--- src/rtl/snake_pkg.sv ---
`default_nettype none
// ============================================================================
//  Module      : snake_pkg
//  Description : Shared snake-game definitions. Provides the 2-bit direction
//                encoding, the opposite-direction helper and the default
//                turn-FIFO depth. The body/collision logic uses it as well.
//  Revision    : 1.0 - initial release
// ============================================================================
package snake_pkg;

    typedef logic [1:0] dir_t;

    localparam dir_t DIR_UP    = 2'b00;
    localparam dir_t DIR_DOWN  = 2'b01;
    localparam dir_t DIR_LEFT  = 2'b10;
    localparam dir_t DIR_RIGHT = 2'b11;

    localparam int DEFAULT_DEPTH = 4;

    // UP<->DOWN and LEFT<->RIGHT differ only in bit 0.
    function automatic dir_t opposite_dir(input dir_t d);
        return d ^ 2'b01;
    endfunction

endpackage
`default_nettype wire

--- src/rtl/snake_dir_ctrl_if.sv ---
`default_nettype none
// ============================================================================
//  Module      : snake_dir_ctrl_if
//  Description : Signal bundle between the keyboard/game-timer side and the
//                direction controller.
//                master : drives up/down/left/right/tick/clear,
//                         observes dir/dir_chg/pending/overflow
//                slave  : the controller (opposite directions)
//  Revision    : 1.0 - initial release
// ============================================================================
interface snake_dir_ctrl_if
    import snake_pkg::*;
#(
    parameter int DEPTH = DEFAULT_DEPTH
);
    logic                     up;
    logic                     down;
    logic                     left;
    logic                     right;
    logic                     tick;
    logic                     clear;
    dir_t                     dir;
    logic                     dir_chg;
    logic [$clog2(DEPTH):0]   pending;
    logic                     overflow;

    modport master (
        output up, down, left, right, tick, clear,
        input  dir, dir_chg, pending, overflow
    );

    modport slave (
        input  up, down, left, right, tick, clear,
        output dir, dir_chg, pending, overflow
    );
endinterface
`default_nettype wire

--- src/rtl/snake_dir_fifo.sv ---
`default_nettype none
// ============================================================================
//  Module      : snake_dir_fifo
//  Description : DEPTH x 2-bit synchronous FIFO for buffered turn requests.
//                Ports: clk, rst (async, active-high), push/wdata, pop/rdata
//                (rdata shows the head, valid when not empty), flush
//                (synchronous empty), count, full, empty.
//                Simultaneous push and pop while full is permitted: the head
//                is read before its slot is overwritten.
//  Revision    : 1.0 - initial release
// ============================================================================
module snake_dir_fifo
    import snake_pkg::*;
#(
    parameter int DEPTH = DEFAULT_DEPTH
) (
    input  wire logic                   clk,
    input  wire logic                   rst,
    input  wire logic                   push,
    input  wire dir_t                   wdata,
    input  wire logic                   pop,
    input  wire logic                   flush,
    output dir_t                        rdata,
    output logic [$clog2(DEPTH):0]      count,
    output logic                        full,
    output logic                        empty
);
    localparam int PTR_W = $clog2(DEPTH);
    localparam int CNT_W = PTR_W + 1;

    dir_t             mem_q [DEPTH];
    dir_t             mem_d [DEPTH];
    logic [PTR_W-1:0] wr_ptr_q, wr_ptr_d;
    logic [PTR_W-1:0] rd_ptr_q, rd_ptr_d;
    logic [CNT_W-1:0] cnt_q,    cnt_d;

    always_comb begin
        mem_d    = mem_q;
        wr_ptr_d = wr_ptr_q;
        rd_ptr_d = rd_ptr_q;
        cnt_d    = cnt_q;
        if (flush) begin
            wr_ptr_d = '0;
            rd_ptr_d = '0;
            cnt_d    = '0;
        end else begin
            // Pointers are power-of-two wide, so +1 wraps modulo DEPTH.
            if (push) begin
                mem_d[wr_ptr_q] = wdata;
                wr_ptr_d        = wr_ptr_q + 1'b1;
            end
            if (pop) begin
                rd_ptr_d = rd_ptr_q + 1'b1;
            end
            case ({push, pop})
                2'b10:   cnt_d = cnt_q + 1'b1;
                2'b01:   cnt_d = cnt_q - 1'b1;
                default: cnt_d = cnt_q;
            endcase
        end
    end

    always_ff @(posedge clk or posedge rst) begin
        if (rst) begin
            for (int i = 0; i < DEPTH; i++) begin
                mem_q[i] <= DIR_UP;
            end
            wr_ptr_q <= '0;
            rd_ptr_q <= '0;
            cnt_q    <= '0;
        end else begin
            mem_q    <= mem_d;
            wr_ptr_q <= wr_ptr_d;
            rd_ptr_q <= rd_ptr_d;
            cnt_q    <= cnt_d;
        end
    end

    assign rdata = mem_q[rd_ptr_q];
    assign count = cnt_q;
    assign full  = (cnt_q == CNT_W'(DEPTH));
    assign empty = (cnt_q == '0);

endmodule
`default_nettype wire

--- src/rtl/snake_dir_ctrl.sv ---
`default_nettype none
// ============================================================================
//  Module      : snake_dir_ctrl
//  Description : Snake direction controller. Turns held arrow-key levels into
//                one-shot turn requests, rejects repeats and 180-degree
//                reversals, queues legal turns and applies one per game tick.
//                Ports: clk, rst (async, active-high), bus (slave modport):
//                  up/down/left/right - key-held levels
//                  tick               - one-cycle game-step pulse
//                  clear              - synchronous new-game restart
//                  dir                - current direction
//                  dir_chg            - pulse, dir changed on preceding tick
//                  pending            - number of queued turns
//                  overflow           - sticky, a legal turn was dropped
//  Revision    : 1.0 - initial release
// ============================================================================
module snake_dir_ctrl
    import snake_pkg::*;
#(
    parameter int   DEPTH    = DEFAULT_DEPTH,
    parameter dir_t INIT_DIR = DIR_RIGHT
) (
    input  wire logic        clk,
    input  wire logic        rst,
    snake_dir_ctrl_if.slave  bus
);
    // Key vector ordering is also the priority order: UP, DOWN, LEFT, RIGHT.
    logic [3:0] keys;
    logic [3:0] prev_q, prev_d;
    logic [3:0] press;

    dir_t dir_q,      dir_d;
    dir_t ref_dir_q,  ref_dir_d;
    logic dir_chg_q,  dir_chg_d;
    logic overflow_q, overflow_d;

    logic ev_valid;
    dir_t ev_code;
    logic ev_legal;
    logic fifo_push;
    logic fifo_pop;
    logic fifo_full;
    logic fifo_empty;
    dir_t fifo_head;
    logic [$clog2(DEPTH):0] fifo_count;

    assign keys  = {bus.up, bus.down, bus.left, bus.right};
    assign press = keys & ~prev_q;

    always_comb begin
        ev_valid = |press;
        ev_code  = DIR_RIGHT;
        if (press[3]) begin
            ev_code = DIR_UP;
        end else if (press[2]) begin
            ev_code = DIR_DOWN;
        end else if (press[1]) begin
            ev_code = DIR_LEFT;
        end
    end

    // Legality is judged against the last accepted turn, not the current
    // dir, so a queued sequence cannot contain a reversal.
    assign ev_legal = ev_valid && (ev_code != ref_dir_q)
                               && (ev_code != opposite_dir(ref_dir_q));

    // A full queue still accepts a turn when the same tick frees a slot.
    assign fifo_push = !bus.clear && ev_legal && (!fifo_full || bus.tick);
    assign fifo_pop  = !bus.clear && bus.tick && !fifo_empty;

    always_comb begin
        prev_d     = keys;
        dir_d      = dir_q;
        ref_dir_d  = ref_dir_q;
        dir_chg_d  = 1'b0;
        overflow_d = overflow_q;
        if (bus.clear) begin
            dir_d      = INIT_DIR;
            ref_dir_d  = INIT_DIR;
            overflow_d = 1'b0;
        end else begin
            if (fifo_pop) begin
                dir_d     = fifo_head;
                dir_chg_d = 1'b1;
            end
            if (fifo_push) begin
                ref_dir_d = ev_code;
            end else if (ev_legal) begin
                overflow_d = 1'b1;
            end
        end
    end

    always_ff @(posedge clk or posedge rst) begin
        if (rst) begin
            prev_q     <= '0;
            dir_q      <= INIT_DIR;
            ref_dir_q  <= INIT_DIR;
            dir_chg_q  <= 1'b0;
            overflow_q <= 1'b0;
        end else begin
            prev_q     <= prev_d;
            dir_q      <= dir_d;
            ref_dir_q  <= ref_dir_d;
            dir_chg_q  <= dir_chg_d;
            overflow_q <= overflow_d;
        end
    end

    snake_dir_fifo #(
        .DEPTH (DEPTH)
    ) u_fifo (
        .clk   (clk),
        .rst   (rst),
        .push  (fifo_push),
        .wdata (ev_code),
        .pop   (fifo_pop),
        .flush (bus.clear),
        .rdata (fifo_head),
        .count (fifo_count),
        .full  (fifo_full),
        .empty (fifo_empty)
    );

    assign bus.dir      = dir_q;
    assign bus.dir_chg  = dir_chg_q;
    assign bus.pending  = fifo_count;
    assign bus.overflow = overflow_q;

endmodule
`default_nettype wire

--- src/flat_wrapper.sv ---
// flat-port wrapper written by rule: the top's interface ports become plain ports
module snake_dir_ctrl_flat import snake_pkg::*;
#(
    parameter int   DEPTH    = DEFAULT_DEPTH,
    parameter dir_t INIT_DIR = DIR_RIGHT
)
  (clk, rst, bus_up, bus_down, bus_left, bus_right, bus_tick, bus_clear, bus_dir, bus_dir_chg, bus_pending, bus_overflow);
  snake_dir_ctrl_if #(.DEPTH(DEPTH)) bus_i ();
  input  wire logic clk;
  input  wire logic rst;
  input wire logic [$bits(bus_i.up)-1:0] bus_up;
  input wire logic [$bits(bus_i.down)-1:0] bus_down;
  input wire logic [$bits(bus_i.left)-1:0] bus_left;
  input wire logic [$bits(bus_i.right)-1:0] bus_right;
  input wire logic [$bits(bus_i.tick)-1:0] bus_tick;
  input wire logic [$bits(bus_i.clear)-1:0] bus_clear;
  output wire logic [$bits(bus_i.dir)-1:0] bus_dir;
  output wire logic [$bits(bus_i.dir_chg)-1:0] bus_dir_chg;
  output wire logic [$bits(bus_i.pending)-1:0] bus_pending;
  output wire logic [$bits(bus_i.overflow)-1:0] bus_overflow;
  assign bus_i.up = bus_up;
  assign bus_i.down = bus_down;
  assign bus_i.left = bus_left;
  assign bus_i.right = bus_right;
  assign bus_i.tick = bus_tick;
  assign bus_i.clear = bus_clear;
  assign bus_dir = bus_i.dir;
  assign bus_dir_chg = bus_i.dir_chg;
  assign bus_pending = bus_i.pending;
  assign bus_overflow = bus_i.overflow;
  snake_dir_ctrl #(.DEPTH(DEPTH), .INIT_DIR(INIT_DIR)) u_core (.clk(clk), .rst(rst), .bus(bus_i));
endmodule
--- config.mk ---
export PLATFORM = asap7
export DESIGN_NAME = snake_dir_ctrl_flat
export DESIGN_NICKNAME = d
export VERILOG_FILES = /design/src/rtl/snake_pkg.sv /design/src/rtl/snake_dir_ctrl_if.sv /design/src/rtl/snake_dir_fifo.sv /design/src/rtl/snake_dir_ctrl.sv /design/src/flat_wrapper.sv
export SDC_FILE = /design/constraint.sdc
export NUM_CORES = 1
export LEC_CHECK = 0
export ABC_AREA = 0
export CAP_MARGIN = 30
export CORE_ASPECT_RATIO = 1.4
export CORE_MARGIN = 2
export CORE_UTILIZATION = 45
export CORNER = WC
export DETAILED_ROUTE_END_ITERATION = 12
export DONT_BUFFER_PORTS = 1
export GPL_ROUTABILITY_DRIVEN = 0
export PLACE_DENSITY_LB_ADDON = 0.25
export SLEW_MARGIN = 5
export SYNTH_ARGS = -nofsm -noshare
export SYNTH_HDL_FRONTEND = slang
export SYNTH_SLANG_ARGS = --single-unit
--- constraint.sdc ---
# times in ps, capacitances in fF
create_clock -name clk -period 940 [get_ports clk]
set_input_delay 0 -clock clk [delete_from_list [all_inputs] [get_ports clk]]
set_output_delay 0 -clock clk [all_outputs]
set_load 0.5 [all_outputs]
# After elaboration in Yosys (flattened, before gate mapping)
# Index checks and enable logic that the tools add are counted.
[word_totals]
reg_bits = 25
input_bits = 8
output_inout_bits = 7
word_cells = 74
[op_classes]
add_sub_neg = 4
order_cmp = 3
n_eq_ne = 6
mux = 24
n_bitwise = 6
reduce_logical = 19
[ops]
columns = ["op", "n"]
rows = [
  ["two-way mux 2 bit", 13],
  ["bitwise mux 8 bit", 1],
  ["logical AND 1 bit", 7],
  ["greater-or-equal comparator 3 bit (second input constant)", 2],
  ["two-way mux 1 bit", 6],
  ["inverter 2 -> 3 bit", 2],
  ["one-hot mux 3 bit (2 select lines)", 1],
  ["nonzero test 2 bit", 3],
  ["adder 2 x 1 -> 2 bit (second input constant)", 2],
  ["AND 4 bit", 1],
  ["binary-select mux 2 bit (select 2 bit)", 1],
  ["demux 2 bit (select 2 bit)", 1],
  ["inequality test 2 bit", 2],
  ["inverter 4 bit", 1],
  ["AND reduction 2 bit", 2],
  ["OR reduction 4 bit", 1],
  ["adder 3 x 1 -> 3 bit (second input constant)", 1],
  ["== test 3 bit (second input constant)", 1],
  ["zero test 1 bit", 3],
  ["zero test 3 bit", 1],
  ["< comparator 3 x 1 -> 1 bit (second input constant)", 1],
  ["two-way mux 3 bit", 1],
  ["nonzero test 3 bit", 1],
  ["subtractor 3 x 1 -> 3 bit (second input constant)", 1],
  ["5 further kinds", 6],
]

# Depth between registers and ports, before layout
# Gate-level depths: netlist (run 1).
[logic_depth]
depth_word = 13
mapped_depth = 8
ltp_nobuf = 5

# Modules after synthesis
# From an unflattened synthesis (run 1), not the netlist that was laid out.
[hier_totals]
hier_cells = 132
hier_area_um2 = 18.531
[modules_own_cells]
columns = ["module", "instances", "cells_per_inst", "area_each_um2"]
rows = [
  ["snake_dir_fifo", 1, 89, 12.233],
  ["snake_dir_ctrl", 1, 43, 6.299],
]

# Worst setup path after synthesis (run 1)
# No wires, ideal clock.
[synth_path]
path_type = "reg2reg"
from = "register u_core.u_fifo.cnt_q[1] (netlist: u_core.u_fifo.count[1])"
to = "register u_core.u_fifo.cnt_q[1] (netlist: u_core.u_fifo.count[1])"
setup_time_ps = 35.5
arrival_ps = 380.2
slack_ps = 524.3
path_stages_with_launch = 7
n_path_buf = 1
path_cell_list = "DFFASRHQNx1 > AND2x4 > AO221x1 > BUFx6f > OR4x1 > OA211x2 > NAND2x2"
[synth_between]
elab_chain_len = 7
[synth_rtl]
columns = ["item", "line", "rtl"]
rows = [
  ["start: declaration", "snake_dir_fifo.sv:35", "logic [CNT_W-1:0] cnt_q, cnt_d;"],
  ["start signal: assignment", "snake_dir_fifo.sv:75", "cnt_q <= cnt_d;"],
  ["== test 3 bit", "snake_dir_fifo.sv:81", "assign full = (cnt_q == CNT_W'(DEPTH));"],
  ["zero test 1 bit", "snake_dir_ctrl.sv:68", "assign fifo_push = !bus.clear && ev_legal && (!fifo_full || bus.tick);"],
  ["logical OR 1 bit", "snake_dir_ctrl.sv:68", ""],
  ["logical AND 1 bit", "snake_dir_ctrl.sv:68", ""],
  ["== test 2 x 1 -> 1 bit / == test 2 bit (equally long branches)", "snake_dir_fifo.sv:55", "case ({push, pop})"],
  ["one-hot mux 3 bit (2 select lines)", "snake_dir_fifo.sv:55", ""],
  ["two-way mux 3 bit", "snake_dir_fifo.sv:42", "if (flush) begin"],
]
# Several ways; a longest one is shown, not always the timed one.
# A chain may end at the register's enable or synchronous reset.

# Final worst setup path (run 1)
[layout_path]
from = "register u_core.u_fifo.cnt_q[0] (netlist: u_core.u_fifo.count[0])"
to = "register u_core.u_fifo.mem_q[3] (netlist bit)"
[layout_between]
elab_chain_len = 5
[layout_rtl]
columns = ["item", "line", "rtl"]
rows = [
  ["== test 3 bit", "snake_dir_fifo.sv:81", ""],
  ["zero test 1 bit", "snake_dir_ctrl.sv:68", ""],
  ["logical OR 1 bit", "snake_dir_ctrl.sv:68", ""],
  ["logical AND 1 bit", "snake_dir_ctrl.sv:68", ""],
  ["AND reduction 2 bit (no line)", "-", ""],
  ["end signal: assignment", "snake_dir_fifo.sv:72", "mem_q <= mem_d;"],
  ["end: declaration", "snake_dir_fifo.sv:31", "dir_t mem_q [DEPTH];"],
]
# Every way passes these cells.

==> results_dict.tcl, run 1 <==
set metrics [dict create \
    run_status "complete, but fails checks" \
    violations "negative hold slack" \
    critical_path_arrival_ps 508 \
    post_syn_instances 138 \
    cellPowerDensity_nw_per_um2 2590 \
    path_class "flip-flop to flip-flop" \
    die_height_um 11.8 \
    fin_crit_ps 460 \
    tot_gr_track_use_pct 4.23 \
    route.antenna.remaining_nets 0 \
    synth.cell_area_sq_um 19.7 \
    cp_cell_instances "AND2x4 > AO221x1 > OR4x1 > NAND2x1 > OA21x2" \
    io_buffer_count 0 \
    grt.overflow.total 0 \
    final_routed_wirelength_um 366 \
    relSlewSlack_pct 47.3 \
    htree_num_levels 1 \
    static-leakage-power_nw 219 \
    synth_largest_type_area_fraction_pct 46.3 \
    post-route-drc-count 0 \
    insertedDiodeCount 0 \
    wl_per_cell_um 1.51 \
    crit_fanout 10 \
    timing.critical_path.required_ps 988 \
    start_util_pct 47.2 \
    yosysUniqueCellTypes 30 \
    slowest_delay_ps 147 \
    chipWidth_um 9.59 \
    cts_setup_buffers 0 \
    ys_async_sr_fraction_pct 100 \
    worst_skew_ps 8.81 \
    vias_in_the_first_global_route 1337 \
    critical_path.endpoint_type "flip-flop" \
    power_w 0.0000624 \
    clk-insertion-delay-late_ps 75 \
    peakVddDrop_v 0.00118 \
    clk_root_buffer_cell "BUFx2" \
    synth.area.top_cells "DFFASRHQNx1 46%, NAND2x1 4.9%, INVx1 4.5%" \
    vias 1366 \
    synth_seq_cells 24 \
    core_area_sq_um 41.6 \
    critical-path-slowest-cell "DFFASRHQNx1" \
    synth.largest_area_cell "DFFASRHQNx1" \
    min-delay-path-class "input pin to async pin" \
    clock.fmax_ghz 2.17 \
    timing.final.setup_violations 0 \
    setup_tns_ps 0 \
    worstMarginPinSlew_ps 168 \
    critical_path_buf_inv_count 0 \
    whs_ps -2.87 \
    drtPass1Iterations 4 \
    routed_via_density 5.62 \
    cts_tree "built" \
    unrepaired_setup_endpoints_after_global_routing "no" \
    main_flop_type_after_synthesis "DFFASRHQNx1" \
    fp.dieArea_sq_um 113 \
    drive_gt1_share_pct 36.4 \
    cts_max_path_bufs 2 \
    io_pins 15 \
    finalWorstSetupSlack_ps 480 \
    number_of_buffers_created_by_cts 3 \
    postSynthAreaPerCell_sq_um 0.142 \
    seq_area_frac_synth_pct 46.3 \
    clkTransAtPathRegs_ps 65 \
    row_count 28 \
    crit_start_category "flip-flop" \
    timing.final.crit_share_pct 48.9 \
    maxCapViolations 0 \
    dp_hpwl_um 265 \
    slew_viol_final 0 \
    final-hold-violation-count 5 \
    grt_start_max_net_pins 25 \
    clock_sinks 24 \
    synth-warning-count 1 \
    grt_first_pass_wirelength_um 623 \
    dpl_worst_slack_ps 495 \
    syn_to_final_growth_pct 22.7 \
    nNetsFinal 196 \
    critical-path-top-delay-family "simple AND/OR/NAND/NOR gates" \
    initialDrtViolationCount 71 \
]
## kinds of logic after synthesis
group	count (synthesis)	share of synthesized area [%]
compound gates	36	20.4
other cells	1	0.223
xor+xnor	2	1.63
simple gates	47	23.1
buf+inv	28	8.31
flops	24	46.3
## path summary, 6_finish.rpt
kind / from / to / slack (ps) / depth (start not counted)
hold reg to reg: u_core.u_fifo.mem_q[1] / u_core.u_fifo.mem_q[1] / 102 / 2
max in group asynchronous: rst / u_core.bus.dir[1] / 845 / 4
min in group clk: bus_tick / u_core.u_fifo.count[1] / 4 / 5
setup / recovery: u_core.u_fifo.count[0] / u_core.u_fifo.mem_q[3] / 480 / 5
setup reg to reg: u_core.u_fifo.count[0] / u_core.u_fifo.mem_q[3] / 480 / 5
hold / removal: rst / u_core.u_fifo.rd_ptr_q[1] / -3 / 4
## final cells by class
class                   count  area, sq um
inverters                  20        0.875
flip-flops and latches     24         9.10
well taps                  56         1.63
tie cells                  24         1.05
repair buffers             30         2.19
fillers                   223         17.5
multi-input cells          85         8.88
clock buffers               4        0.394
## cell usage in the layout (no fill, tap or decap), types with 3 or more instances in the layout
master | netlist | final
NOR2x1 | 5 | 5
AO21x2 | 5 | 5
AND3x1 | 3 | 3
OR4x2 | 5 | 5
OR2x2 | 3 | 3
AND4x1 | 4 | 4
DFFASRHQNx1 | 24 | 24
INVx1 | 20 | 20
AND2x2 | 3 | 3
TIEHIx1 | 1 | 24
OR3x1 | 7 | 7
OA211x2 | 6 | 6
BUFx2 | 4 | 33
OAI21x1 | 4 | 4
AO21x1 | 8 | 8
OA21x2 | 6 | 6
NAND2x1 | 11 | 11
## worst reg2reg max path, stage by stage, from the launching register on
cell and delay [ps]:
DFFASRHQNx1 147, AND2x4 54, AO221x1 85, OR4x1 89, NAND2x1 24, OA21x2 35
## sequential cells by signal (all words and copies together), names as in the netlist
name / cells
u_core.bus.dir: 2
u_core.u_fifo.rd_ptr_q: 2
u_core.ref_dir_q: 1
u_core.u_fifo.mem_q: 8
u_core.bus.overflow: 1
u_core.u_fifo.wr_ptr_q: 2
u_core.prev_q: 4
u_core.u_fifo.count: 3
u_core.bus.dir_chg: 1
## synthesized netlist by cell type, drive strengths merged (2+ instances only)
library cell  count
OA21              6
DFFASRHQN        24
OR3               7
AOI22             2
AND4              4
INV              20
OR2               3
NAND2            12
AND2              4
AO21             13
AOI21             2
OAI21             4
NOR2              6
BUF               8
AND3              3
OR4               7
XNOR2             2
OA211             6
## metal layers
| metal | share of wire, % | GRT usage, % | up-vias | wire length [um] |
|---|---|---|---|---|
| M4 | 7.9 | 1.24 | 11 | 29 |
| M7 | 0 | 0 | - | 0 |
| M1 | - | - | 542 | - |
| M2 | 32 | 8.33 | 754 | 116 |
| M5 | 3.0 | 1.41 | 0 | 11 |
| M6 | 0 | 0 | 0 | 0 |
| M3 | 57 | 9.42 | 59 | 210 |
## report_power, final
part | internal (W) | total (W) | leakage (nW) | switching (W)
Combinational | 0.0000108 | 0.0000199 | 158 | 0.00000895
Sequential | 0.0000256 | 0.0000299 | 55.1 | 0.00000422
Clock | 0.00000539 | 0.0000126 | 6.13 | 0.00000716
Total | 0.0000418 | 0.0000624 | 219 | 0.0000203
## timing repair
action,4_1_cts,5_1_grt
endpoints found under the setup margin,0,0
endpoints found under the hold margin,48,0
hold buffers,29,0
resized for setup,0,0
## through the flow
step           cells  util (%)  cell area (sq um)
2_1_floorplan    161         -               20.7
3_3_place_gp     210      51.9               21.6
3_5_place_dp     210      51.9               21.6
4_1_cts          243      57.9               24.1
5_1_grt          243      57.9               24.1
6_report         243      57.9               24.1
Note: power is estimated with default switching activity, not from simulation.
==> inputs of run 2 (changes only) <==
clock period = 455 ps   (was 940 ps; I/O delays follow)
==> run 2 against run 1 <==
The run now ends clean. Clock skew decreased by 1.6 ps. Register-to-register slack got worse by 450 ps. Maximum frequency increased by 9.0%. Via count grew 6.1%. First-iteration DRC count down 41%. Sequential power rose by 100%. Clock-buffer cell count fell by 1. Final cell count grew 2.5%. Largest cell class unchanged.
==> results_dict.tcl, run 2 (synthesis gave the netlist of run 1 again) <==
set metrics [dict create \
    run_status "complete, no violations" \
    wl_per_cell_um 1.58 \
    chipWidth_um 9.59 \
    clk_root_buffer_cell "BUFx2" \
    critical_path_arrival_ps 469 \
    top_layer_used "M5" \
    wl_m2_um 118 \
    critical_path_buf_inv_count 0 \
    maxCapViolations 0 \
    cts_setup_buffers 0 \
    drive_gt1_share_pct 38.3 \
    final-hold-violation-count 0 \
    post-route-drc-count 0 \
    largest_register_ff_count 8 \
    fillerInstances 222 \
    area_post_placement_sq_um 22.0 \
    fp.dieArea_sq_um 113 \
    route.m4.wl_um 39 \
    cts_tree "built" \
    number_of_buffers_created_by_cts 3 \
    peakVddDrop_v 0.00261 \
    cts_max_path_bufs 2 \
    critical_path.endpoint_type "flip-flop" \
    io_buffer_count 0 \
    finalWorstSetupSlack_ps 33.0 \
    htree_num_levels 1 \
    row_count 28 \
    path_class "flip-flop to flip-flop" \
    die_height_um 11.8 \
    cp_num_cells 5 \
    unrepaired_setup_endpoints_after_global_routing "no" \
    largest-register "u_core.u_fifo.mem_q" \
    initialDrtViolationCount 42 \
    dpl_worst_slack_ps 44.0 \
    clkTransAtPathRegs_ps 59 \
    syn_to_final_growth_pct 24.4 \
    setup_tns_ps 0 \
    cp_cell_instances "AO22x2 > AO221x1 > OR4x1 > OA211x2 > NAND2x2" \
    clock_sinks 24 \
    grt_start_max_net_pins 14 \
    tot_gr_track_use_pct 4.39 \
    cellPowerDensity_nw_per_um2 5020 \
    worst_skew_ps 7.25 \
    start_util_pct 47.2 \
    insertedDiodeCount 0 \
    detailroute.wirelength.m3_um 223 \
    grt_first_pass_wirelength_um 653 \
    nNetsFinal 203 \
    vias 1450 \
    routed_via_density 5.82 \
    drtPass1Iterations 3 \
    critical-path-top-delay-family "compound AO/OA/AOI/OAI gates" \
    core_area_sq_um 41.6 \
    critical-path-slowest-cell "DFFASRHQNx1" \
    fin_crit_ps 422 \
    rr_worst_depth 5 \
    timing.final.setup_violations 0 \
    crit_start_category "flip-flop" \
    layout.cells.most_common "BUFx2" \
    slew_viol_final 0 \
    clock.fmax_ghz 2.37 \
    ff2ff_setup_slack_ps 33 \
    min-delay-path-class "input pin to flip-flop" \
    crit_fanout 10 \
    clk-insertion-delay-late_ps 71 \
    final_util_pct 58.7 \
    static-leakage-power_nw 223 \
    timing.critical_path.required_ps 502 \
    min_delay_path_depth 4 \
    timing.final.crit_share_pct 92.7 \
    layout.cells.most_common_list "40 x BUFx2, 24 x DFFASRHQNx1, 24 x TIEHIx1, 20 x INVx1, 11 x NAND2x1" \
    final_routed_wirelength_um 393 \
    postLayoutCellArea_sq_um 24.5 \
    grt.overflow.total 0 \
    vias_in_the_first_global_route 1404 \
    worstMarginPinSlew_ps 135 \
    relSlewSlack_pct 57.9 \
    power_w 0.000123 \
    dp_hpwl_um 289 \
    route.antenna.remaining_nets 0 \
    io_pins 15 \
    slowest_delay_ps 104 \
]
-- run 2: cell count changes in the layout (fill, tap and decap cells not counted), sizes merged --
cell / before / now
BUF: 34 / 40
-- run 2: worst paths after layout --
kind / start / end
setup / recovery: u_core.prev_q[2] / u_core.u_fifo.count[1]
hold / removal: bus_tick / u_core.u_fifo.count[1]
setup reg to reg: u_core.prev_q[2] / u_core.u_fifo.count[1]
hold reg to reg: u_core.u_fifo.mem_q[1] / u_core.u_fifo.mem_q[1]
max in group asynchronous: rst / u_core.u_fifo.mem_q[4]
min in group asynchronous: rst / u_core.ref_dir_q[1]
-- run 2: repair_timing --
item / in CTS / in global routing
endpoints found under the setup margin: 0 / 0
resized for setup: 0 / 0
hold buffers: 31 / 0
endpoints found under the hold margin: 40 / 0
-- run 2: power by group --
group | switching [W] | leakage (nW) | internal (W)
registers | 0.00000717 | 55.1 | 0.0000529
logic | 0.0000204 | 165 | 0.0000231
clock network | 0.0000136 | 2.83 | 0.00000536
total | 0.0000412 | 223 | 0.0000814
-- run 2: worst reg2reg max path: stages, from the launching register on --
cell	delay, ps
DFFASRHQNx1	104
AO22x2	57
AO221x1	87
OR4x1	70
OA211x2	65
NAND2x2	17
-- run 2: metal layers --
| metal | global-route usage [%] | vias to the layer above |
|---|---|---|
| M1 | - | 555 |
| M2 | 8.34 | 813 |
| M3 | 10.1 | 71 |
| M4 | 1.31 | 11 |
| M5 | 1.30 | 0 |
| M6 | 0 | 0 |
| M7 | 0 | - |
-- run 2: layout make-up --
class	instances	area, sq um	area share (%)
well taps	56	1.63	6.68
inverters	20	0.875	3.58
tie cells	24	1.05	4.29
multi-input cells	85	8.88	36.3
flip-flops and latches	24	9.10	37.2
clock buffers	3	0.219	0.894
repair buffers	37	2.70	11.0
-- run 2: metrics by stage --
stage	std cells	hold WS, ps
floorplan	161	-18.9
global placement	215	-18.7
detailed placement	215	-18.7
CTS	249	1.55
global route	249	3.69
finish	249	3.29
==> inputs of run 3 (changes only) <==
PLACE_DENSITY_LB_ADDON = not set   (was 0.25)
clock period = 535 ps   (was 455 ps; I/O delays follow)
==> run 3 against run 2 <==
Sequential power down 14%. Worst setup slack gained 57 ps. Die area did not move. Clock-buffer cell count stayed put. Worst hold slack gained 3.0 ps. Global-route usage about the same. Clock skew down 0.24 ps. Non-clock buffer count decreased by 3. Critical path depth stayed put. Design area down 0.89%. Sequential cell count stayed put. Via count decreased by 3.7%. Largest cell class unchanged.
==> results_dict.tcl, run 3 (synthesis gave the netlist of run 1 again) <==
set metrics [dict create \
    post-route-drc-count 0 \
    busiest_layer "M3" \
    critical_path_arrival_ps 491 \
    groute.layer.m3.usage_pct 9.93 \
    peakVddDrop_v 0.00213 \
    grt.overflow.total 0 \
    final_routed_wirelength_um 391 \
    routed_via_density 5.67 \
    layout.cells.most_common_list "37 x BUFx2, 24 x DFFASRHQNx1, 24 x TIEHIx1, 20 x INVx1, 11 x NAND2x1" \
    largest-register "u_core.u_fifo.mem_q" \
    drtPass1Iterations 2 \
    grt_use_m4_pct 1.31 \
    layout.cells.most_common "BUFx2" \
    detailroute.wirelength.m3_um 219 \
    drive_gt1_share_pct 37.4 \
    worst_skew_ps 7.01 \
    crit_fanout 11 \
    critical-path-slowest-cell "DFFASRHQNx1" \
    clock.fmax_ghz 2.25 \
    nNetsFinal 200 \
    clk_root_buffer_cell "BUFx2" \
    path_class "flip-flop to flip-flop" \
    maxCapViolations 0 \
    vias 1396 \
    critical_path.endpoint_type "flip-flop" \
    timing.critical_path.required_ps 582 \
    timing.final.crit_share_pct 83.1 \
    largest_register_ff_count 8 \
    run_status "complete, no violations" \
    finalWorstSetupSlack_ps 90.4 \
    fin_crit_ps 445 \
    unrepaired_setup_endpoints_after_global_routing "no" \
    io_pins 15 \
    fp.dieArea_sq_um 113 \
    cts_setup_buffers 0 \
    io_buffer_count 0 \
    insertedDiodeCount 0 \
    clock_sinks 24 \
    crit_start_category "flip-flop" \
    route.antenna.remaining_nets 0 \
    grt_first_pass_wirelength_um 649 \
    chipWidth_um 9.59 \
    grt_start_max_net_pins 13 \
    worstMarginPinSlew_ps 141 \
    cp_cell_instances "AND2x4 > AO221x1 > NOR2x2 > AND4x1 > AO21x2" \
    min-delay-path-class "input pin to flip-flop" \
    cts_max_path_bufs 2 \
    cts_tree "built" \
    dp_hpwl_um 277 \
    dpl_worst_slack_ps 96.2 \
    timing.final.setup_violations 0 \
    die_height_um 11.8 \
    tot_gr_track_use_pct 4.43 \
    cellPowerDensity_nw_per_um2 4310 \
    number_of_buffers_created_by_cts 3 \
    relSlewSlack_pct 55.9 \
    wl_per_cell_um 1.59 \
    htree_num_levels 1 \
    final-hold-violation-count 0 \
    core_area_sq_um 41.6 \
    vias_in_the_first_global_route 1375 \
    start_util_pct 47.2 \
    slew_viol_final 0 \
    setup_tns_ps 0 \
    row_count 28 \
    route.m4.wl_um 28 \
    slowest_delay_ps 142 \
    initialDrtViolationCount 69 \
    m2_usage_pct 8.75 \
    syn_to_final_growth_pct 23.3 \
    clk-insertion-delay-late_ps 72 \
    clkTransAtPathRegs_ps 60 \
    static-leakage-power_nw 220 \
    wl_m2_um 129 \
    fillerInstances 238 \
]
## run 3: routing by layer
| layer | vias to the layer above | part of all wire (%) |
|---|---|---|
| M1 | 549 | - |
| M2 | 785 | 33 |
| M3 | 50 | 56 |
| M4 | 12 | 7.2 |
| M5 | 0 | 3.6 |
| M6 | 0 | 0 |
| M7 | - | 0 |
## run 3: path summary, 6_finish.rpt
kind | endpoint | slack, ps | cells past startpoint | startpoint
min in group asynchronous | u_core.bus.dir[1] | 7 | 5 | rst
max in group asynchronous | u_core.u_fifo.wr_ptr_q[1] | 475 | 5 | rst
worst min register to register | u_core.u_fifo.mem_q[1] | 102 | 2 | u_core.u_fifo.mem_q[1]
worst max-delay path | u_core.u_fifo.mem_q[6] | 90 | 5 | u_core.u_fifo.count[1]
worst max register to register | u_core.u_fifo.mem_q[6] | 90 | 5 | u_core.u_fifo.count[1]
worst min-delay path | u_core.u_fifo.count[1] | 6 | 5 | bus_tick
## run 3: cell type report
| class | instances | area, sq um | area share (%) |
|---|---|---|---|
| tap | 56 | 1.63 | 6.74 |
| multi-input combinational | 85 | 8.88 | 36.6 |
| inverter | 20 | 0.875 | 3.61 |
| timing repair buffer | 34 | 2.48 | 10.2 |
| tie | 24 | 1.05 | 4.33 |
| sequential | 24 | 9.10 | 37.5 |
| clock buffer | 3 | 0.219 | 0.903 |
## run 3: metrics by stage
| step | power, W | std cells | util, % | hold WS [ps] | instance area [sq um] |
|---|---|---|---|---|---|
| 2_1_floorplan | 0.0000838 | 161 | - | -18.9 | 20.7 |
| 3_3_place_gp | 0.0000851 | 211 | 52.1 | -18.6 | 21.7 |
| 3_5_place_dp | 0.0000855 | 211 | 52.1 | -18.7 | 21.7 |
| 4_1_cts | 0.000105 | 245 | 58.0 | 0.681 | 24.2 |
| 5_1_grt | 0.000109 | 246 | 58.2 | 4.60 | 24.2 |
| 6_report | 0.000104 | 246 | 58.2 | 6.27 | 24.2 |
## run 3: repair_timing
action                    4_1_cts  5_1_grt
resized for setup               0        0
hold endpoints to repair       39        1
hold buffers                   31        1
## run 3: critical path: cells and delay by family, from the launching register on
kind,cells,cell delay [ps]
and+or+nand+nor,3,166
DFF,1,142
AOI/OAI and AO/OA,2,110
## run 3: report_power, final
| part | switching [W] | internal, W |
|---|---|---|
| Combinational | 0.0000168 | 0.0000194 |
| Sequential | 0.00000661 | 0.0000450 |
| Clock | 0.0000119 | 0.00000456 |
| Total | 0.0000353 | 0.0000690 |
